`config.mk`:
```
export PLATFORM = ihp-sg13g2
export DESIGN_NAME = instr_dispatch_fifo
export DESIGN_NICKNAME = d
export VERILOG_FILES = /design/src/rtl/instr_dispatch_fifo.sv
export SDC_FILE = /design/constraint.sdc
export NUM_CORES = 1
export LEC_CHECK = 0
export BUFFER_PORTS_ARGS = -buffer_cell sg13g2_buf_2
export CORE_UTILIZATION = 54
export DETAILED_ROUTE_END_ITERATION = 8
export MAX_ROUTING_LAYER = Metal4
export PLACE_DENSITY = 0.79
export SYNTH_ARGS = -nofsm -noshare
export SYNTH_HDL_FRONTEND = slang
export SYNTH_SLANG_ARGS = --single-unit
```
`constraint.sdc`:
```
create_clock -name clk -period 1.5 [get_ports clk]
set_clock_uncertainty 0.05 [all_clocks]
set_input_delay 0.3 -clock clk [delete_from_list [all_inputs] [get_ports clk]]
set_output_delay 0.3 -clock clk [all_outputs]
set_load 0.02 [all_outputs]
```
`src/rtl/instr_dispatch_fifo.sv`:
```
// rtl/instr_dispatch_fifo.sv - host instruction FIFO issuing one word at a time to the matrix coprocessor
// Optional build macro: OPCODE_CHECK_EN (adds sticky illegal output and opcode filtering on push)
module instr_dispatch_fifo #(
    parameter int DEPTH  = 8,
    parameter int ADDR_W = 3
) (
    input  logic              clk,
    input  logic              reset_n,
    input  logic [31:0]       host_instr,
    input  logic              host_wr,
    input  logic              host_clear,
    output logic              host_full,
    output logic [ADDR_W:0]   host_count,
    output logic              overflow,
    input  logic              cop_done,
    output logic [31:0]       instruction,
    output logic              activate_instruction,
`ifdef OPCODE_CHECK_EN
    output logic              illegal,
`endif
    output logic              busy
);

    typedef enum logic [1:0] {
        S_IDLE  = 2'd0,
        S_ISSUE = 2'd1,
        S_WAIT  = 2'd2,
        S_GAP   = 2'd3
    } state_e;

    localparam logic [ADDR_W:0] FULL_CNT = (ADDR_W + 1)'(DEPTH);

    state_e              state_q, state_d;
    logic [31:0]         mem_q [DEPTH];
    logic [ADDR_W-1:0]   wr_ptr_q, wr_ptr_d;
    logic [ADDR_W-1:0]   rd_ptr_q, rd_ptr_d;
    logic [ADDR_W:0]     count_q, count_d;
    logic [31:0]         instr_q, instr_d;
    logic                ovf_q, ovf_d;
    logic                pop;
    logic                push;
    logic                full;
    logic                wr_attempt;
    logic                opc_ok;
`ifdef OPCODE_CHECK_EN
    logic                ill_q, ill_d;
`endif

    // ---------------- FSM: state register ----------------
    always_ff @(posedge clk or negedge reset_n) begin
        if (!reset_n) begin
            state_q <= S_IDLE;
        end else begin
            state_q <= state_d;
        end
    end

    // ---------------- FSM: next state ----------------
    always_comb begin
        state_d = state_q;
        unique case (state_q)
            S_IDLE:  if (count_q != '0) state_d = S_ISSUE;
            S_ISSUE: state_d = S_WAIT;
            S_WAIT:  if (cop_done) state_d = S_GAP;
            S_GAP:   state_d = S_IDLE;
            default: state_d = S_IDLE;
        endcase
    end

    // ---------------- FSM: outputs ----------------
    always_comb begin
        pop                  = (state_q == S_IDLE) && (count_q != '0);
        activate_instruction = (state_q == S_ISSUE);
        busy                 = (state_q != S_IDLE) || (count_q != '0);
    end

    // ---------------- push qualification ----------------
`ifdef OPCODE_CHECK_EN
    assign opc_ok = (host_instr[3:0] != 4'd0) && (host_instr[3:0] <= 4'd12);
`else
    assign opc_ok = 1'b1;
`endif

    assign full       = (count_q == FULL_CNT);
    assign wr_attempt = host_wr && !host_clear;
    // A pop in the same cycle frees the head slot, so a full FIFO can still take the word.
    assign push       = wr_attempt && opc_ok && (!full || pop);

    always_comb begin
        wr_ptr_d = wr_ptr_q;
        rd_ptr_d = rd_ptr_q;
        count_d  = count_q;
        ovf_d    = ovf_q;
        instr_d  = instr_q;
        if (pop) begin
            instr_d  = mem_q[rd_ptr_q];
            rd_ptr_d = rd_ptr_q + 1'b1;
        end
        if (push) begin
            wr_ptr_d = wr_ptr_q + 1'b1;
        end
        unique case ({push, pop})
            2'b10:   count_d = count_q + 1'b1;
            2'b01:   count_d = count_q - 1'b1;
            default: count_d = count_q;
        endcase
        if (wr_attempt && opc_ok && full && !pop) begin
            ovf_d = 1'b1;
        end
        // Flush leaves the FSM and instruction register alone so an in-flight op completes.
        if (host_clear) begin
            wr_ptr_d = '0;
            rd_ptr_d = '0;
            count_d  = '0;
            ovf_d    = 1'b0;
        end
    end

`ifdef OPCODE_CHECK_EN
    always_comb begin
        ill_d = ill_q;
        if (wr_attempt && !opc_ok) begin
            ill_d = 1'b1;
        end
        if (host_clear) begin
            ill_d = 1'b0;
        end
    end

    always_ff @(posedge clk or negedge reset_n) begin
        if (!reset_n) begin
            ill_q <= 1'b0;
        end else begin
            ill_q <= ill_d;
        end
    end

    assign illegal = ill_q;
`endif

    always_ff @(posedge clk or negedge reset_n) begin
        if (!reset_n) begin
            wr_ptr_q <= '0;
            rd_ptr_q <= '0;
            count_q  <= '0;
            ovf_q    <= 1'b0;
            instr_q  <= '0;
        end else begin
            wr_ptr_q <= wr_ptr_d;
            rd_ptr_q <= rd_ptr_d;
            count_q  <= count_d;
            ovf_q    <= ovf_d;
            instr_q  <= instr_d;
        end
    end

    // Storage array needs no reset: entries are only read after being written.
    always_ff @(posedge clk) begin
        if (push) begin
            mem_q[wr_ptr_q] <= host_instr;
        end
    end

    assign host_full   = full;
    assign host_count  = count_q;
    assign overflow    = ovf_q;
    assign instruction = instr_q;

endmodule

```
==> impl_metrics.json, run 1 <==
{
  "status": "complete, no violations",
  "antenna_found_initial": 0,
  "fp-row-count": 56,
  "path_clk_slew_ns": 0.03,
  "coreArea_mm2": 0.0451,
  "seq_area_mm2": 0.0148,
  "syn_avg_cell_area_um2": 26.6,
  "grt.overflow.total": 0,
  "synth_seq_cells": 301,
  "fmax_ghz": 0.697,
  "criticalPathCategory": "flip-flop to flip-flop",
  "sw_frac_of_total_pct": 18.6,
  "drive_gt1_share_pct": 16.0,
  "max_stage_delay_ns": 0.19,
  "p_leak_nw": 1190,
  "holdBufCountCts": 0,
  "max_slew_margin_pct": 87.8,
  "cts_root_buf": "buf_8",
  "end_kind": "flip-flop",
  "layout_common_cells": "dfrbpq_1 (298), mux2_1 (258), tiehi (256), buf_2 (106), a21oi_1 (68)",
  "first_global_vias": 8789,
  "fillers": 1912,
  "num_antenna_cells": 0,
  "syn_to_final_growth_pct": 21.2,
  "vias": 7705,
  "netlist_instances": 927,
  "seqPwrFrac_pct": 55.5,
  "postRouteAntennaNets": 0,
  "dieArea_mm2": 0.0618,
  "cap_violations": 0,
  "path_max_fanout": 6,
  "layout_commonest_cell": "dfrbpq_1",
  "globalplace.congestion": 0.590,
  "drv_slew": 0,
  "fin_crit_ns": 1.43,
  "grt_max_degree": 9,
  "tightestPinTransition_ns": 0.306,
  "multi_input_area_mm2": 0.00894,
  "synth.distinct_cells": 28,
  "p_switching_w": 0.00456,
  "metal3_length_mm": 17.0,
  "port_buffers": 76,
  "detail_route.vias_per_cell": 5.79,
  "critPathArrivalTime_ns": 1.57,
  "cts.sinks": 301,
  "clockPowerShare_pct": 27.2,
  "pre_cts_ws_ns": 0.00362,
  "postLayoutCoreUtil_pct": 66.2,
  "drt-metal2-wl_mm": 21.9,
  "routed-wl-metal4_um": 240,
  "synth-seq-area-share_pct": 59.8,
  "highest_layer": "Metal4",
  "start_util_pct": 54.6,
  "drc": 0,
  "worst_slack_ns": 0.0659,
  "crit_family": "simple AND/OR/NAND/NOR gates",
  "h-tree-depth": 3,
  "grt_util_all_layers_pct": 11.7,
  "die_h_um": 249,
  "tns_ns": 0,
  "die_w_um": 249,
  "power_density_mw_per_mm2": 819,
  "clock_path_buffers": 3,
  "setup_viol": 0,
  "io_pins": 77,
  "mappedNetlistArea_mm2": 0.0246,
  "critPathSlowestCell": "or2_2",
  "p_int_w": 0.0199,
  "fin_crit_sh_pct": 95.6,
  "cts_buffers": 47,
  "combPwrFrac_pct": 17.3,
  "critPathBufInv": 2,
  "routed_wl_mm": 39.1,
  "final_nets": 1366,
  "drv_fanout": 0,
  "clk_latency_ns": 0.31,
  "ys_warn_count": 1,
  "hpwl_mm": 29.1,
  "tap_cells": 0,
  "dr.pass1.iters": 4,
  "required_ns": 1.63,
  "rsz0062_at_grt": "true",
  "max-vdd-ir-drop_v": 0.0118,
  "crit_chain": "o21ai_1, o21ai_1, or2_2, nor4_2, buf_4, buf_4, mux2_1",
  "drtIter0Drc": 282,
  "min_path_type": "primary input to flip-flop",
  "hold_viol_final": 0,
  "grt_pass1_wl_mm": 61.9,
  "wl_per_cell_um": 29.4,
  "cts_tree": "done",
  "start_kind": "flip-flop"
}
## logic make-up (layout without fill, tap and decap cells)
logic type	count (synthesis)	in the layout	synth area share, %
AO/OA/AOI/OAI	78	78	2.89
XOR/XNOR	9	9	0.530
buffers and inverters	104	252	3.91
flip-flops	301	301	59.8
multiplexers	322	322	28.9
other	1	256	0.0294
AND/OR/NAND/NOR	112	112	3.93
## cells in the mapped netlist, drive strengths merged
cell    number  area share (%)
nand3        4            0.15
nand4        1           0.044
nor2        53             1.6
nor4         2            0.18
a22oi        2           0.088
nand2        6            0.18
nor3         5            0.24
mux4        64             9.9
tiehi        1           0.029
nor2b       34             1.3
mux2       258              19
buf        100             3.8
dfrbpq     301              60
a21oi       68             2.5
or3          2            0.10
xor2         4            0.24
xnor2        5            0.29
or2          2           0.074
and2         1           0.037
o21ai        8            0.29
nand3b       1           0.052
nand2b       1           0.037
inv          4           0.088
## power by group through the flow
stage | clock, W | sequential (W) | combinational, W
2_1_floorplan | 0 | 0.0137 | 0.00304
3_3_place_gp | 0 | 0.0136 | 0.00414
3_5_place_dp | 0 | 0.0137 | 0.00421
4_1_cts | 0.00668 | 0.0136 | 0.00424
5_1_grt | 0.00698 | 0.0137 | 0.00457
6_report | 0.00664 | 0.0136 | 0.00423
## repair_timing
action                                 in CTS  in global routing
resized for setup                           1                 12
pin swaps                                   0                  3
setup endpoints to repair                   1                 59
setup buffers                               0                  6
endpoints found under the hold margin       0                  0
## per-stage QoR
stage | instances | hold WS, ns | total power [W] | instance area (um2)
detailed placement | 1274 | 0.242 | 0.0179 | 27700
floorplan | 1182 | 0.249 | 0.0167 | 26500
finish | 1330 | 0.123 | 0.0245 | 29900
CTS | 1324 | 0.103 | 0.0245 | 29800
global placement | 1273 | 0.241 | 0.0178 | 27700
global route | 1330 | 0.0994 | 0.0253 | 29900
## registers in the layout, indices dropped and copies added (netlist names)
signal	flops
mem_q	256
instruction	32
host_count	4
rd_ptr_q	3
wr_ptr_q	3
state_q	2
overflow	1
## final timing paths
path / startpoint / endpoint / slack, ns / cells after the start
setup reg to reg: state_q[1] / mem_q[0][4] / 0.07 / 7
hold / removal: cop_done / state_q[0] / 0.12 / 3
hold reg to reg: instruction[10] / instruction[10] / 0.25 / 2
max in group asynchronous: reset_n / instruction[20] / 0.79 / 3
setup / recovery: state_q[1] / mem_q[0][4] / 0.07 / 7
min in group asynchronous: reset_n / instruction[30] / 0.22 / 1
## worst reg2reg max path, delay by kind of cell, from the launching register on
kind	cells	stage delay (ns)
flip-flops	1	0.18
buffers and inverters	2	0.29
AND/OR/NAND/NOR	2	0.38
AO/OA/AOI/OAI	2	0.24
multiplexers	1	0.17
## final cells by class
type | instances | share of cell area (%)
multi-input cells | 521 | 29.9
tie cells | 256 | 6.22
flip-flops and latches | 301 | 49.4
clock buffers | 50 | 6.87
inverters | 4 | 0.0729
repair buffers | 198 | 7.49
## metal layers
layer   track usage [%]  up-vias
Metal1                -     4183
Metal2             20.8     3459
Metal3             13.8       63
Metal4                0        0
Metal5                -        -
Note: power is estimated with default switching activity, not from simulation.
==> inputs of run 2 (changes only) <==
--- a/config.mk
+++ b/config.mk
@@ -6,10 +6,10 @@
 export NUM_CORES = 1
 export LEC_CHECK = 0
 export BUFFER_PORTS_ARGS = -buffer_cell sg13g2_buf_2
-export CORE_UTILIZATION = 54
+export CORE_UTILIZATION = 60
 export DETAILED_ROUTE_END_ITERATION = 8
 export MAX_ROUTING_LAYER = Metal4
-export PLACE_DENSITY = 0.79
+export PLACE_DENSITY = 0.83
 export SYNTH_ARGS = -nofsm -noshare
 export SYNTH_HDL_FRONTEND = slang
 export SYNTH_SLANG_ARGS = --single-unit
==> constraint.sdc (replaced) <==
create_clock -name clk -period 1.6 [get_ports clk]
set_clock_uncertainty 0.05 [all_clocks]
set_input_delay 0.32 -clock clk [delete_from_list [all_inputs] [get_ports clk]]
set_output_delay 0.32 -clock clk [all_outputs]
set_load 0.02 [all_outputs]
==> run 2 against run 1 <==
Compared with the run above: worst hold slack improved by 0.021 ns; routed wire length up 0.79%; via count increased by 1.5%; count of clock-buffer cells in the layout did not move; critical path type is now flip-flop to primary output; register-to-register slack improved by 0.08 ns; final cell count decreased by 0.90%; first-iteration DRC count up 5.7%.
==> impl_metrics.json, run 2 (synthesis results as in run 1) <==
{
  "dr.pass1.iters": 4,
  "max_stage_delay_ns": 0.17,
  "first_global_vias": 8642,
  "drv_slew": 0,
  "fin_crit_sh_pct": 90.7,
  "fin_crit_ns": 1.45,
  "routed_wl_mm": 39.4,
  "end_kind": "primary output",
  "largest_reg_flops": 256,
  "tap_cells": 0,
  "power_density_mw_per_mm2": 775,
  "drive_gt1_share_pct": 14.6,
  "port_buffers": 76,
  "globalplace.congestion": 0.591,
  "reg2reg_to": "mem_q[6][12]",
  "path_clk_slew_ns": 0.03,
  "final_nets": 1354,
  "tightestPinTransition_ns": 0.291,
  "required_ns": 1.23,
  "cts_buffers": 47,
  "fmax_ghz": 0.689,
  "critPathSlowestCell": "dfrbpq_1",
  "drv_fanout": 0,
  "max-vdd-ir-drop_v": 0.00832,
  "holdBufCountCts": 0,
  "crit_chain": "buf_1, nor3_2, buf_1, nand3_1, buf_2",
  "drc": 0,
  "dieArea_mm2": 0.0565,
  "start_util_pct": 60.9,
  "start_kind": "flip-flop",
  "clk_latency_ns": 0.31,
  "postRouteAntennaNets": 0,
  "grt_util_all_layers_pct": 12.7,
  "path_max_fanout": 8,
  "vias": 7820,
  "antenna_found_initial": 0,
  "largest-register": "mem_q",
  "syn_to_final_growth_pct": 19.8,
  "critPathArrivalTime_ns": 1.08,
  "status": "complete, no violations",
  "hpwl_mm": 28.9,
  "detail_route.vias_per_cell": 5.93,
  "max_slew_margin_pct": 88.4,
  "fp-row-count": 53,
  "rsz0062_at_grt": "false",
  "cap_violations": 0,
  "stdcell_count": 1318,
  "die_w_um": 238,
  "p_leak_nw": 925,
  "coreArea_mm2": 0.0405,
  "crit_family": "buffers and inverters",
  "worst_slack_ns": 0.149,
  "hold_path_startpoint": "host_clear",
  "cts_tree": "done",
  "die_h_um": 238,
  "cts_root_buf": "buf_8",
  "grt.overflow.total": 0,
  "cts.sinks": 301,
  "layout_common_cells": "dfrbpq_1 (301), mux2_1 (258), tiehi (256), buf_2 (104), a21oi_1 (68)",
  "hold_path_end": "wr_ptr_q[1]",
  "wl_per_cell_um": 29.9,
  "drtIter0Drc": 298,
  "r2r-start": "host_count[2]",
  "hold_viol_final": 0,
  "r2r_setup_slack_ns": 0.15,
  "grt_pass1_wl_mm": 62.0,
  "grt_max_degree": 9,
  "numPlacedInstances": 1267,
  "critPathBufInv": 3,
  "h-tree-depth": 3,
  "setup_viol": 0,
  "criticalPathCategory": "flip-flop to primary output",
  "layout_commonest_cell": "dfrbpq_1",
  "hold_path_depth": 2,
  "min_path_type": "primary input to flip-flop",
  "cpMostUsedCell": "buf_1",
  "clock_path_buffers": 3,
  "pre_cts_ws_ns": -0.0634,
  "io_pins": 77,
  "reg2regPathDepth": 6,
  "num_antenna_cells": 0
}
-- run 2: cell count changes in the layout (fill, tap and decap cells not counted), sizes merged --
cell / before / now
buf: 248 / 236
-- run 2: worst max path at each step --
stage | from | endpoint | slack, ns | cells past startpoint
6_report | host_count[0] | busy | 0.15 | 5
5_1_grt | host_count[0] | busy | 0.04 | 5
4_1_cts | state_q[0] | mem_q[1][0] | 0.01 | 6
3_5_place_dp | host_wr | mem_q[1][24] | -0.06 | 6
3_3_place_gp | host_wr | mem_q[1][24] | -0.04 | 6
2_1_floorplan | host_count[0] | mem_q[0][0] | 0.02 | 9
-- run 2: area by class of cell --
type	instances	area [um2]
flip-flops and latches	301	14700
fillers	1528	11000
repair buffers	186	1910
tie cells	256	1860
clock buffers	50	2050
multi-input cells	521	8940
inverters	4	21.8
-- run 2: worst register-to-register path: stages, from the launching register on --
cell      delay, ns
dfrbpq_1       0.17
or3_1          0.22
o21ai_1        0.28
nor2_1         0.12
buf_2          0.16
buf_2          0.17
mux2_1         0.16
-- run 2: per-layer routing --
| layer | part of all wire [%] | GRT usage (%) | vias to the layer above | routed length, um |
|---|---|---|---|---|
| Metal5 | 0 | - | - | 0 |
| Metal1 | - | - | 4151 | - |
| Metal4 | 0.70 | 0.0305 | 0 | 276 |
| Metal2 | 57 | 23.8 | 3604 | 22600 |
| Metal3 | 42 | 13.9 | 65 | 16500 |
-- run 2: per-stage QoR --
step                power, W  util (%)  hold slack, ns  TNS [ns]  area (um2)
finish                0.0229      72.9           0.145         0       29500
global placement      0.0166      67.8           0.241    -0.664       27400
detailed placement    0.0167      67.8           0.243     -1.19       27400
CTS                   0.0229      72.8           0.130         0       29500
global route          0.0236      72.9           0.124         0       29500
floorplan             0.0157         -           0.249         0       26500
-- run 2: repair_timing --
item	4_1_cts	5_1_grt
gates resized for setup	0	1
pin swaps	1	1
setup endpoints to repair	8	32
gates cloned	0	0
setup buffers	0	1
-- run 2: report_power, final --
group | total (W) | internal, W | switching, W
clock network | 0.00620 | 0.00408 | 0.00212
registers | 0.0127 | 0.0122 | 0.000537
logic | 0.00393 | 0.00230 | 0.00163
==> inputs of run 3 (changes only) <==
==> constraint.sdc (replaced) <==
create_clock -name clk -period 1.6 [get_ports clk]
set_clock_uncertainty 0.05 [all_clocks]
set_input_delay 0.32 -clock clk [delete_from_list [all_inputs] [get_ports clk]]
set_output_delay 0.32 -clock clk [all_outputs]
set_load 0.05 [all_outputs]
==> run 3 against run 2 <==
Compared with the run above: worst hold slack got worse by 0.0070 ns; sequential share of layout area barely moved; via count rose by 0.19%; routed wire length up 3.2%; largest power group unchanged.
==> impl_metrics.json, run 3 (synthesis results as in run 1) <==
{
  "drt-metal2-wl_mm": 22.8,
  "dieArea_mm2": 0.0565,
  "clock_path_buffers": 3,
  "rsz0062_at_grt": "true",
  "power_density_mw_per_mm2": 791,
  "syn_to_final_growth_pct": 19.9,
  "fin_crit_ns": 1.52,
  "required_ns": 1.73,
  "max-vdd-ir-drop_v": 0.0140,
  "p_switching_w": 0.00475,
  "postCtsSetupBuffers": 0,
  "dr.pass1.iters": 4,
  "postLayoutCoreUtil_pct": 73.0,
  "grt_util_all_layers_pct": 13.1,
  "max_slew_margin_pct": 88.3,
  "critPathSlowestCell": "or2_1",
  "cts.sinks": 301,
  "antenna_found_initial": 0,
  "drtIter0Drc": 378,
  "cts_tree": "done",
  "p_int_w": 0.0186,
  "clockPowerShare_pct": 26.6,
  "final_nets": 1365,
  "status": "complete, no violations",
  "hold_viol_final": 0,
  "worst_slack_ns": 0.0762,
  "layout_common_cells": "dfrbpq_1 (298), mux2_1 (258), tiehi (256), buf_2 (111), a21oi_1 (68)",
  "tightestPinTransition_ns": 0.292,
  "pre_cts_ws_ns": 0.0819,
  "grt_max_degree": 9,
  "io_pins": 77,
  "h-tree-depth": 3,
  "coreArea_mm2": 0.0405,
  "fp-row-count": 53,
  "hpwl_mm": 29.3,
  "setup_viol": 0,
  "globalplace.congestion": 0.600,
  "combPwrFrac_pct": 18.9,
  "clk_latency_ns": 0.31,
  "critPathArrivalTime_ns": 1.66,
  "metal3_length_mm": 17.2,
  "largest_reg_flops": 256,
  "drc": 0,
  "cts_root_buf": "buf_8",
  "seq_area_mm2": 0.0148,
  "detail_route.vias_per_cell": 5.90,
  "cap_violations": 0,
  "path_clk_slew_ns": 0.03,
  "fin_crit_sh_pct": 95.2,
  "end_kind": "flip-flop",
  "p_leak_nw": 918,
  "first_global_vias": 8746,
  "wl_per_cell_um": 30.6,
  "tap_cells": 0,
  "path_max_fanout": 8,
  "start_kind": "flip-flop",
  "power_w": 0.0234,
  "drive_gt1_share_pct": 14.8,
  "criticalPathCategory": "flip-flop to flip-flop",
  "routed_wl_mm": 40.7,
  "largest-register": "mem_q",
  "layout_commonest_cell": "dfrbpq_1",
  "stdcell_area_mm2": 0.0296,
  "port_buffers": 76,
  "cts_buffers": 47,
  "fillers": 1546,
  "crit_chain": "o21ai_1, o21ai_1, or2_1, nor4_2, buf_2, buf_8, mux2_1",
  "max_stage_delay_ns": 0.20,
  "sw_frac_of_total_pct": 20.3,
  "vias": 7835,
  "grt_pass1_wl_mm": 63.6,
  "die_h_um": 238,
  "num_antenna_cells": 0,
  "postRouteAntennaNets": 0,
  "min_path_type": "primary input to flip-flop",
  "post_dp_cell_area_mm2": 0.0275,
  "grt.overflow.total": 0,
  "tns_ns": 0,
  "routed-wl-metal4_um": 642,
  "drv_slew": 0,
  "seqPwrFrac_pct": 54.5,
  "cpMostUsedCell": "o21ai_1",
  "fmax_ghz": 0.656,
  "multi_input_area_mm2": 0.00894,
  "die_w_um": 238,
  "drv_fanout": 0,
  "highest_layer": "Metal4",
  "start_util_pct": 60.9
}
-- run 3: cell types whose count changed in the layout (fill, tap and decap cells not counted), sizes merged --
cell  change
buf      +11
-- run 3: critical path: cells and delay by family (launching register included) --
| family | cells | cell delay, ns |
|---|---|---|
| compound gates | 2 | 0.31 |
| buf+inv | 2 | 0.32 |
| mux | 1 | 0.16 |
| simple gates | 2 | 0.39 |
| flops | 1 | 0.17 |
-- run 3: path summary, 6_finish.rpt --
| kind | cells past startpoint | end | start | slack, ns |
|---|---|---|---|---|
| max in group asynchronous | 3 | instruction[24] | reset_n | 0.85 |
| worst min-delay path | 2 | wr_ptr_q[1] | host_clear | 0.14 |
| worst min register to register | 2 | instruction[0] | instruction[0] | 0.25 |
| worst max register to register | 7 | mem_q[0][23] | state_q[0] | 0.08 |
| min in group asynchronous | 1 | instruction[9] | reset_n | 0.23 |
| worst max-delay path | 7 | mem_q[0][23] | state_q[0] | 0.08 |
-- run 3: final cells by class --
class | count | share of cell area [%]
flip-flops and latches | 301 | 49.9
multi-input cells | 521 | 30.2
clock buffers | 50 | 6.94
repair buffers | 197 | 6.56
tie cells | 256 | 6.29
inverters | 4 | 0.0737
-- run 3: repair_timing --
action | 4_1_cts | 5_1_grt
setup endpoints to repair | 0 | 7
gates resized for setup | 0 | 3
hold buffers | 0 | 0
-- run 3: power groups by stage --
stage / registers (W) / clock network [W] / logic (W)
2_1_floorplan: 0.0133 / 0 / 0.00287
3_3_place_gp: 0.0128 / 0 / 0.00430
3_5_place_dp: 0.0128 / 0 / 0.00440
4_1_cts: 0.0127 / 0.00625 / 0.00443
5_1_grt: 0.0128 / 0.00652 / 0.00471
6_report: 0.0127 / 0.00622 / 0.00442
-- run 3: metal layers --
layer | vias up | global-route usage, %
Metal5 | - | -
Metal4 | 0 | 0
Metal3 | 94 | 14.5
Metal2 | 3563 | 24.5
Metal1 | 4178 | -
-- run 3: stage by stage --
stage	cells	hold WS [ns]
floorplan	1182	0.249
global placement	1279	0.241
detailed placement	1279	0.242
CTS	1329	0.119
global route	1329	0.111
finish	1329	0.138
